### src/rtl/mem_access_unit.sv
// Load/store unit between a pipeline and a combinational-read, edge-write data memory.
// Byte stores are read-modify-write so the neighbouring byte of the 16-bit word is preserved.
module mem_access_unit (
  input  logic        clock,
  input  logic        reset,
  input  logic        req_valid,
  input  logic        req_write,
  input  logic        req_byte,
  input  logic        req_signed,
  input  logic [15:0] req_addr,
  input  logic [15:0] req_wdata,
  output logic        ready,
  output logic        busy,
  output logic        done,
  output logic        err,
  output logic [15:0] load_data,
  output logic        readEnable,
  output logic        writeEnable,
  output logic [15:0] address,
  output logic [15:0] writeData,
  input  logic [15:0] readData
);

  typedef enum logic [2:0] {
    IDLE   = 3'd0,
    RD     = 3'd1,
    RMW_RD = 3'd2,
    WR     = 3'd3,
    DONE   = 3'd4
  } state_t;

  state_t      state_q, state_d;
  logic        byte_q, signed_q, err_q;
  logic [15:0] addr_q, wdata_q, load_q;
  logic [7:0]  merge_q;
  logic        accept, reject;

  // Handshake: a request is taken on any rising edge where ready=1 and req_valid=1;
  // req_* are sampled only at that edge and ignored at all other times (no queuing).
  assign accept = (state_q == IDLE) && req_valid;
  // A word at the top byte address would span past the end of memory.
  assign reject = !req_byte && (req_addr == 16'hFFFF);

  always_ff @(posedge clock or negedge reset) begin
    if (!reset) state_q <= IDLE;
    else        state_q <= state_d;
  end

  always_comb begin
    state_d = state_q;
    case (state_q)
      IDLE: begin
        if (req_valid) begin
          if (reject)          state_d = DONE;
          else if (!req_write) state_d = RD;
          else if (req_byte)   state_d = RMW_RD;
          else                 state_d = WR;
        end
      end
      RD:      state_d = DONE;
      RMW_RD:  state_d = WR;
      WR:      state_d = DONE;
      DONE:    state_d = IDLE;
      default: state_d = IDLE;
    endcase
  end

  always_ff @(posedge clock or negedge reset) begin
    if (!reset) begin
      byte_q   <= 1'b0;
      signed_q <= 1'b0;
      err_q    <= 1'b0;
      addr_q   <= 16'h0000;
      wdata_q  <= 16'h0000;
      load_q   <= 16'h0000;
      merge_q  <= 8'h00;
    end else begin
      if (accept) begin
        byte_q   <= req_byte;
        signed_q <= req_signed;
        err_q    <= reject;
        addr_q   <= req_addr;
        wdata_q  <= req_wdata;
      end
      if (state_q == RD) begin
        if (byte_q) load_q <= {{8{readData[7] & signed_q}}, readData[7:0]};
        else        load_q <= readData;
      end
      if (state_q == RMW_RD) merge_q <= readData[15:8];
    end
  end

  // Memory-port outputs decode from state and latched fields only, never from req_*.
  always_comb begin
    ready       = 1'b0;
    done        = 1'b0;
    err         = 1'b0;
    readEnable  = 1'b0;
    writeEnable = 1'b0;
    address     = 16'h0000;
    writeData   = 16'h0000;
    case (state_q)
      IDLE: ready = 1'b1;
      RD, RMW_RD: begin
        readEnable = 1'b1;
        address    = addr_q;
      end
      WR: begin
        writeEnable = 1'b1;
        address     = addr_q;
        writeData   = byte_q ? {merge_q, wdata_q[7:0]} : wdata_q;
      end
      DONE: begin
        done = 1'b1;
        err  = err_q;
      end
      default: ready = 1'b0;
    endcase
  end

  assign busy      = ~ready;
  assign load_data = load_q;

endmodule

### config.mk
export PLATFORM = ihp-sg13g2
export DESIGN_NAME = mem_access_unit
export DESIGN_NICKNAME = d
export VERILOG_FILES = /design/src/rtl/mem_access_unit.sv
export SDC_FILE = /design/constraint.sdc
export NUM_CORES = 1
export LEC_CHECK = 0
export BUFFER_PORTS_ARGS = -buffer_cell sg13g2_buf_4
export CAP_MARGIN = 25
export CELL_PAD_IN_SITES_DETAIL_PLACEMENT = 0
export CELL_PAD_IN_SITES_GLOBAL_PLACEMENT = 1
export CORE_ASPECT_RATIO = 0.75
export CORE_MARGIN = 25
export CORE_UTILIZATION = 30
export CTS_CLUSTER_DIAMETER = 120
export DETAILED_ROUTE_END_ITERATION = 7
export GPL_TIMING_DRIVEN = 0
export PLACE_DENSITY = 0.67
export SLEW_MARGIN = 20
export SYNTH_ARGS = -nofsm -noshare
export SYNTH_HDL_FRONTEND = slang
export SYNTH_SLANG_ARGS = --single-unit
export TNS_END_PERCENT = 10
### constraint.sdc
create_clock -name clock -period 1.2 [get_ports clock]
set_clock_uncertainty 0.15 [all_clocks]
set_input_delay 0.18 -clock clock [delete_from_list [all_inputs] [get_ports clock]]
set_output_delay 0.18 -clock clock [all_outputs]
set_load 0.1 [all_outputs]
# [Word-level counts from Yosys, hierarchy flattened]
# Index checks and enable logic that the tools add are counted.
[totals] inputBits=54 output_inout_bits=54 reg_bits=62 elab_cells=37
[classes] reduce_logical=7 muxes=14 n_bitwise=2 n_eq_ne=6
[ops] cell="two-way mux 16 bit" n=4
[ops] cell="equality test 16 bit (second input constant)" n=1
[ops] cell="case mux 3 bit (3 select lines)" n=1
[ops] cell="equality test 3 x 2 -> 1 bit (second input constant)" n=2
[ops] cell="two-way mux 1 bit" n=6
[ops] cell="two-way mux 3 bit" n=2
[ops] cell="OR reduction 2 bit" n=2
[ops] cell="equality test 3 x 1 -> 1 bit (second input constant)" n=1
[ops] cell="equality test 3 bit (second input constant)" n=1
[ops] cell="logical NOT 3 bit" n=1
[ops] cell="OR reduction 3 bit" n=1
[ops] cell="logical AND 1 bit" n=2
[ops] cell="two-way mux 2 bit" n=1
[ops] cell="inequality test 2 bit (second input constant)" n=1
[ops] cell="AND 1 bit" n=1
[ops] cell="logical NOT 1 bit" n=1
[ops] cell="NOT 1 bit" n=1

# [Logic depth before layout (Yosys ltp)]
# Gate-level depths: netlist of run 1.
[logic_depth] ltp_word=5 ltp_mapped=6

# [Worst setup path before layout of run 1]
# Ideal clock, no wire load.
[synth_timing] path_type="reg2out" from="register state_q[1]" to="output port ready" n_path_buf=0 path_slack_ns=-0.496 arrival_time_ns=1.366 path_stages_with_launch=4 path_cell_list="dfrbpq_1 -> nor2_2 -> nand2b_1 -> inv_1"
[synth_via] elab_chain_cells=2
[synth_rtl] item="start, declared" line_no="32" text="state_t state_q, state_d;"
[synth_rtl] item="start signal, assigned" line_no="46" text="else state_q <= state_d;"
[synth_rtl] item="logical NOT 3 bit" line_no="102" text="case (state_q)"
[synth_rtl] item="two-way mux 1 bit" line_no="102"
[synth_rtl] item="end, declared" line_no="12" text="output logic ready,"
# No other way between the ends.

# [Final worst setup path of run 1]
[layout_timing] from="register state_q[0]" to="output port writeData[1]"
[layout_via] elab_chain_cells=2
[layout_rtl] item="equality test 3 x 2 -> 1 bit" line_no="102"
[layout_rtl] item="two-way mux 16 bit" line_no="102"
[layout_rtl] item="end, declared" line_no="20" text="output logic [15:0] writeData,"
# No other way between the ends.

==> flow_summary.ini, run 1 <==
[run_status]
status = finished, violations left
violations = max-fanout violations, negative setup slack

[clock_tree]
cts_made_buffers = 17
cts_tree = built
clkSinkCount = 62
path_clk_slew_ns = 0.03
clockBufferDepth = 2
root_buffer = buf_8
clock_latency_ns = 0.29
ctsHtreeMaxLevel = 4

[die]
fp.dieW_um = 200
taps = 0
dieArea_um2 = 32500
placementRows = 29
core_um2 = 16400
die_y_um = 162
start_util_pct = 30.9
pin_count = 108

[setup_path]
critPathCaptureType = output port
worstPathMaxFanout = 8
r2r_setup_slack_ns = 0.03
cp-start-kind = flip-flop
cp.arrival_ns = 1.16
r2r_start = state_q[0]
required_ns = 0.87
reg2regPathDepth = 7
worst-setup-path-type = reg2out
worstReg2RegEnd = load_data[6]

[yosys]
syn_nets = 282
synthCells = 228
synth_warnings = 1
synth-seq-area-share_pct = 60.1
syn_avg_cell_area_um2 = 22.2
synth_top_cell_by_area = dfrbpq_1
syn_area_um2 = 5060
yosysUniqueCellTypes = 27
synth_top_cell_area_share_pct = 60.1
ys_seq_elements = 62
synthTopCellsByArea = dfrbpq_1 60%, mux2_1 18%, and2_1 6.1%

[routing]
drcViolationCount = 0
wl_mm = 13.9
vias = 2353
viasPerCell = 5.17
first_pass_iters = 4
ant_nets = 0
drt-wirelength-per-cell_um = 30.5
drt-initial-drc-count = 99

[sta]
maxSlewHeadroom_pct = 89.8
min_period_ns = 1.49
maxClockFrequency_mhz = 670
fin_crit_sh_pct = 124
maxSlewViolCount = 0
setup_slack_ns = -0.292
worst_slew_pin_slew_ns = 0.256
hold_viol = 0
rsz0062_at_grt = true
final-setup-viol-count = 38
fanout_violations = 1

[layout]
nNetsFinal = 496
final_cells = 455
drive_gt1_share_pct = 42.0
finish.utilization_pct = 58.8
layout.cells.most_common_list = 78 x buf_4, 58 x dfrbpq_1, 51 x dlygate4sd3_1, 50 x mux2_1, 36 x buf_8
mostFrequentLayoutCell = buf_4
area_growth_pct = 90.3
diodes = 0

[flow_run]
cap_violations = 0

[global_routing]
grt_pass1_wl_mm = 20.6
grt.busiest_layer = Metal2
grtUsageTotal_pct = 5.91
grt_pass1_vias = 2805
grtUsagemetal3_pct = 10.7
grt_max_degree = 17
metal4_usage_pct = 0
grt_antenna_before_repair = 0
use_metal2_pct = 13.1
gr-total-overflow = 0

[placement]
place_congestion = 0.552
dp_hpwl_mm = 10.3
dp_cells = 356
numPortBuffers = 107

[power_and_ir_drop]
p_leak_nw = 554
power.density_nw_per_um2 = 1520
ir_drop_mv = 12.3

[min_path]
holdPathEnd = state_q[0]
hold_depth = 4
holdCritPathClass = in2reg
min_from = req_byte
==> Yosys cell counts <==
master / n
inv_1: 3
mux2_1: 50
nor3_1: 1
buf_8: 2
and3_1: 1
nor4_2: 1
buf_2: 3
and4_1: 1
a21oi_1: 26
nand2_2: 1
and2_1: 34
buf_4: 5
nor2b_2: 1
a21o_1: 1
nor2b_1: 1
nand3_1: 1
nand4_1: 2
nand3b_1: 2
inv_2: 1
nor2_2: 2
nand2_1: 2
o21ai_1: 2
dfrbpq_1: 62
mux2_2: 1
nand2b_1: 2
nor2_1: 18
buf_1: 2
==> where the power goes <==
part / switching, mW / internal, mW / total [mW]
logic: 3.91 / 3.21 / 7.11
registers: 0.357 / 4.23 / 4.59
clock network: 0.800 / 2.12 / 2.92
==> per-layer routing <==
layer	part of all wire, %	routed length, um
Metal2	50	6950
Metal3	49	6850
Metal4	0.49	68
Metal5	0	0
==> per-stage QoR <==
step	instance area [um2]	TNS (ns)	total power [mW]	worst slack, ns	hold WS [ns]
floorplan	5130	-2.17	8.71	-0.220	0.127
global placement	6680	-2.68	10.2	-0.157	0.151
detailed placement	6830	-13.63	10.3	-0.374	0.153
finish	9620	-8.39	14.6	-0.292	0.0280
global route	9620	-11.42	15.2	-0.355	0.0237
CTS	9400	-9.94	14.5	-0.321	0.0152
==> registers in the layout, indices dropped and copies added, names as in the netlist <==
| signal | cells |
|---|---|
| err_q | 1 |
| wdata_q | 16 |
| signed_q | 1 |
| state_q | 3 |
| byte_q | 1 |
| load_data | 16 |
| merge_q | 8 |
| addr_q | 16 |
==> critical path, cell delays in order, from the launching register on <==
cell and delay, ns:
dfrbpq_2 0.19, nor2b_2 0.12, buf_1 0.09, nand2_2 0.06, buf_8 0.09, inv_8 0.03
buf_16 0.07, and2_2 0.12, buf_16 0.10
==> final cells by class <==
type	count	area [um2]
fillers	791	6740
clock buffers	30	844
repair buffers	196	3530
multi-input cells	150	1910
clock inverters	2	10.9
flip-flops and latches	62	3040
inverters	4	52.6
plain buffers	11	230
==> cells by family after synthesis <==
logic type / after synthesis / synth area share, %
flip-flops: 62 / 60.1
buffers and inverters: 16 / 3.66
multiplexers: 51 / 18.3
AO/OA/AOI/OAI: 29 / 5.27
AND/OR/NAND/NOR: 70 / 12.7
==> how the worst max path moves through the flow <==
| stage | startpoint | endpoint | slack (ns) | depth (start not counted) |
|---|---|---|---|---|
| after floorplan | state_q[1] | ready | -0.22 | 3 |
| after global placement | state_q[0] | writeData[1] | -0.16 | 5 |
| after detailed placement | byte_q | writeData[9] | -0.37 | 8 |
| after CTS | state_q[0] | readEnable | -0.32 | 7 |
| after global routing | state_q[0] | writeData[1] | -0.36 | 8 |
| final | state_q[0] | writeData[1] | -0.29 | 8 |
==> repair_timing <==
item,4_1_cts,5_1_grt
endpoints found under the setup margin,76,80
pin swaps,15,3
hold buffers,51,0
resized for setup,92,21
setup buffers,10,8
endpoints found under the hold margin,59,0
(Power assumes the default switching activity.)
==> run 2, diff against run 1 <==
CAP_MARGIN = 10   (was 25)
CORE_MARGIN = 22   (was 25)
clock period = 1.7 ns   (was 1.2 ns; I/O delays follow)
==> run 2 against run 1 <==
The run ends with max-fanout violations unresolved. Combinational power decreased by 42%. First-iteration DRC count decreased by 59%. Hold slack got worse by 0.016 ns. Die area decreased by 6.6%. Setup slack improved by 0.36 ns. Final cell count decreased by 9.9%. Non-clock buffer count decreased by 32. Flip-flop and latch count unchanged. Largest power group unchanged. Sequential share of layout area increased by 5.1 points. Highest routed layer unchanged. Largest cell class is now flip-flops and latches. Count of clock-buffer cells in the layout decreased by 13. Cell area decreased by 14%.
==> flow_summary.ini, run 2 (synthesized netlist as in run 1, its figures left out) <==
[routing]
dr_wl_metal4_um = 3
drcViolationCount = 0
ant_nets = 0
dr_wl_metal3_mm = 6.26
drt-wirelength-per-cell_um = 30.5
viasPerCell = 5.37
first_pass_iters = 2
drt-initial-drc-count = 41
vias = 2201
routedLengthmetal2_mm = 6.25
wl_mm = 12.5

[layout]
mostFrequentLayoutCell = buf_4
nNetsFinal = 464
n_fill_cell = 909
drive_gt1_share_pct = 37.6
area_growth_pct = 63.5
layout.cells.most_common_list = 101 x buf_4, 60 x dfrbpq_1, 50 x mux2_1, 34 x and2_1, 32 x dlygate4sd3_1
final_cells = 410
multi_input_area_um2 = 1840
diodes = 0
seq_area_um2 = 3040

[power_and_ir_drop]
pwr-share-seq_pct = 34.8
swShare_pct = 35.8
p_leak_nw = 599
pwr-share-comb_pct = 44.4
pwr-share-clk_pct = 20.8
ir_drop_mv = 10.7
fin_total_pwr_mw = 9.28
power.density_nw_per_um2 = 1120
switchingPower_mw = 3.32
p_int_mw = 5.96

[die]
taps = 0
start_util_pct = 30.8
core_um2 = 16400
fp.dieW_um = 194
pin_count = 108
placementRows = 29
dieArea_um2 = 30300
die_y_um = 156

[global_routing]
grt_max_degree = 17
grt_antenna_before_repair = 0
grt_pass1_vias = 2567
gr-total-overflow = 0
grtUsageTotal_pct = 5.61
grt_pass1_wl_mm = 18.3

[clock_tree]
clockBufferDepth = 2
root_buffer = buf_8
cts_tree = built
clock_latency_ns = 0.28
ctsHtreeMaxLevel = 4
cts_made_buffers = 17
clkSinkCount = 62
path_clk_slew_ns = 0.03

[setup_path]
required_ns = 1.29
startpoint = state_q[0]
crit_family = buffers and inverters
critPathCaptureType = output port
cp.arrival_ns = 1.22
crit_chain = nor2b_2, nand2_2, buf_4, inv_2, buf_2, and2_1, buf_8
reg2regPathDepth = 6
worstReg2RegEnd = addr_q[11]
slowest_delay_ns = 0.20
cp-start-kind = flip-flop
cp_slowest_cell = dfrbpq_2
worstPathMaxFanout = 8
crit_buf_inv = 4
worst-setup-path-type = reg2out
r2r_start = state_q[2]
r2r_setup_slack_ns = 0.37

[placement]
numPortBuffers = 107
dp_hpwl_mm = 10.0
place_congestion = 0.546
dp_cells = 357

[sta]
worst_slew_pin_slew_ns = 0.279
hold_viol = 0
rsz0062_at_grt = false
maxClockFrequency_mhz = 614
min_period_ns = 1.63
fin_crit_sh_pct = 95.8
final-setup-viol-count = 0
maxSlewViolCount = 0
maxSlewHeadroom_pct = 88.9
fanout_violations = 1

[min_path]
min_from = req_wdata[2]
hold_depth = 2
holdCritPathClass = in2reg
holdPathEnd = wdata_q[2]

[run_status]
status = finished, violations left
violations = max-fanout violations

[flow_run]
cap_violations = 0
-- run 2: per-stage QoR --
step	area [um2]	hold WS, ns	util (%)	setup WS (ns)	TNS, ns
global route	8270	0.000202	50.4	0.00258	0
global placement	6610	0.150	40.3	0.259	0
detailed placement	6770	0.148	41.2	-0.0243	-0.0243
CTS	7980	0.0000625	48.6	0.000814	0
finish	8270	0.0125	50.4	0.0708	0
floorplan	5060	0.148	-	0.0975	0
-- run 2: power groups by stage --
stage | logic, mW | clock network (mW) | registers (mW)
CTS | 4.11 | 1.96 | 3.24
global route | 4.34 | 2.02 | 3.29
floorplan | 2.28 | 0 | 3.81
global placement | 3.86 | 0 | 3.24
detailed placement | 3.95 | 0 | 3.25
finish | 4.12 | 1.93 | 3.23
-- run 2: worst max path at each step --
stage                          endpoint  slack, ns  cells after the start
final                      writeData[3]       0.07                      7
after detailed placement  writeData[14]      -0.02                      8
after global placement      address[13]       0.26                      5
after floorplan                   ready        0.1                      3
after CTS                    readEnable     0.0008                      6
after global routing      writeData[14]      0.003                      8
-- run 2: layout make-up --
type	count	share of cell area [%]
sequential	62	36.8
timing repair buffer	163	29.3
inverter	4	0.373
clock buffer	17	9.06
buffer	12	2.06
clock inverter	2	0.132
multi-input combinational	150	22.3
-- run 2: metal layers --
metal | part of all wire (%) | up-vias | global-route usage [%]
Metal4 | 0.024 | 0 | 0
Metal3 | 50 | 4 | 10.7
Metal5 | 0 | - | 0
Metal1 | - | 1200 | -
Metal2 | 50 | 997 | 11.9
-- run 2: timing repair --
action	in CTS	in global routing
setup buffers	1	1
pin swaps	1	2
hold buffers	17	15
endpoints found under the hold margin	17	15
endpoints found under the setup margin	25	24
resized for setup	27	7
-- run 2: worst reg2reg max path: cells and delay by family (launching register included) --
kind                   cells  stage delay (ns)
muxes                      1             0.23
buffers and inverters      3             0.44
and+or+nand+nor            2             0.13
DFF                        1             0.25
==> run 3, diff against run 2 <==
REMOVE_ABC_BUFFERS = 1   (was default)
==> run 3 against run 2 <==
The flow still finishes with violations (max-fanout violations). First-iteration DRC count up 110%. Combinational power down 2%. Fmax up 0.88%. Critical path type unchanged. Register-to-register slack worse by 0.21 ns. Global-route usage up 0.22 points.
==> flow_summary.ini, run 3 (synthesized netlist as in run 1, its figures left out) <==
[run_status]
status = finished, violations left
violations = max-fanout violations

[clock_tree]
root_buffer = buf_8
path_clk_slew_ns = 0.03
cts_made_buffers = 17
clkSinkCount = 62
cts_tree = built
clock_latency_ns = 0.29
ctsHtreeMaxLevel = 4
clockBufferDepth = 2

[power_and_ir_drop]
power.density_nw_per_um2 = 1110
ir_drop_mv = 11.4
p_leak_nw = 602

[setup_path]
required_ns = 1.29
r2r_start = state_q[1]
worstPathMaxFanout = 8
crit_buf_inv = 4
worstReg2RegEnd = addr_q[11]
cp-start-kind = flip-flop
cp.arrival_ns = 1.21
critPathCapture = writeData[2]
crit_chain = nor2b_2, nand2_2, buf_8, inv_2, buf_4, and2_2, buf_8
worst-setup-path-type = reg2out
reg2regPathDepth = 6
slowest_delay_ns = 0.20
startpoint = state_q[0]
cp_slowest_cell = dfrbpq_2
critPathCaptureType = output port
r2r_setup_slack_ns = 0.16
cp_num_cells = 7
crit_family = buffers and inverters
cp_common_cell = buf_8

[sta]
hold_viol = 0
worst_slew_pin_slew_ns = 0.250
fin_hold_ws_ns = 0.0100
setup_tns_ns = 0
maxSlewViolCount = 0
rsz0062_at_grt = true
min_period_ns = 1.62
maxSlewHeadroom_pct = 90.0
maxClockFrequency_mhz = 619
fanout_violations = 1
final-setup-viol-count = 0
setup_slack_ns = 0.0849
fin_crit_sh_pct = 95.0

[routing]
drt-wirelength-per-cell_um = 30.8
ant_nets = 0
routedLengthmetal2_mm = 6.50
drt-initial-drc-count = 88
first_pass_iters = 4
wl_mm = 12.8
vias = 2236
drcViolationCount = 0
viasPerCell = 5.40
dr_wl_metal3_mm = 6.23
dr_wl_metal4_um = 23

[layout]
mostFrequentLayoutCell = buf_4
diodes = 0
drive_gt1_share_pct = 36.5
layout.cells.most_common_list = 99 x buf_4, 60 x dfrbpq_1, 50 x mux2_1, 40 x dlygate4sd3_1, 33 x and2_1
area_growth_pct = 64.1
finish.utilization_pct = 50.6
nNetsFinal = 468

[die]
die_y_um = 156
dieArea_um2 = 30300
start_util_pct = 30.8
core_um2 = 16400
fp.dieW_um = 194
placementRows = 29
pin_count = 108
taps = 0

[placement]
numPortBuffers = 107
pre_cts_ws_ns = -0.0942
dp_hpwl_mm = 9.89
place_congestion = 0.519

[min_path]
holdCritPathClass = in2reg
hold_depth = 2

[global_routing]
grt_antenna_before_repair = 0
grt_max_degree = 17
grt_pass1_wl_mm = 19.1
gr-total-overflow = 0
grt_pass1_vias = 2590
grtUsageTotal_pct = 5.84

[flow_run]
cap_violations = 0
-- run 3: cell count changes in the layout (fill, tap and decap cells not counted) --
cell,change
and2_1,-1
and2_2,+1
buf_1,+2
buf_4,-2
buf_8,-4
dlygate4sd3_1,+8
inv_1,+1
inv_4,-1
nand2_1,-1
nand2_2,+1
nor2_1,-2
nor2_2,+2
-- run 3: power by group --
group / switching (mW) / total [mW] / internal [mW]
clock: 0.528 / 1.94 / 1.41
sequential: 0.257 / 3.24 / 2.98
combinational: 2.55 / 4.04 / 1.49
-- run 3: worst min path at each step --
stage                     slack, ns     startpoint       endpoint
after detailed placement       0.15  load_data[13]  load_data[13]
after floorplan                0.15     merge_q[0]     merge_q[0]
after global routing          0.001    readData[5]   load_data[5]
after global placement         0.15  load_data[14]  load_data[14]
after CTS                    0.0003    readData[0]   load_data[0]
final                          0.01  req_wdata[10]    wdata_q[10]
-- run 3: cell type report --
class | count | area (um2)
fillers | 882 | 8120
clock inverters | 2 | 10.9
inverters | 4 | 25.4
clock buffers | 17 | 749
multi-input cells | 150 | 1850
repair buffers | 179 | 2620
flip-flops and latches | 62 | 3040
-- run 3: metrics by stage --
stage,cell area [um2],power [mW],std cells
after floorplan,4900,6.00,216
after global placement,6450,7.06,323
after detailed placement,6670,7.11,353
after CTS,8000,9.24,398
after global routing,8300,9.60,414
final,8300,9.22,414
-- run 3: what timing repair did --
| action | 4_1_cts | 5_1_grt |
|---|---|---|
| endpoints found under the setup margin | 18 | 25 |
| resized for setup | 27 | 13 |
| setup buffers | 1 | 1 |
| hold endpoints to repair | 25 | 15 |
| hold buffers | 25 | 15 |
-- run 3: layer usage --
layer,part of all wire [%],track usage [%]
Metal3,49,10.4
Metal2,51,13.2
Metal5,0,0
Metal4,0.18,0
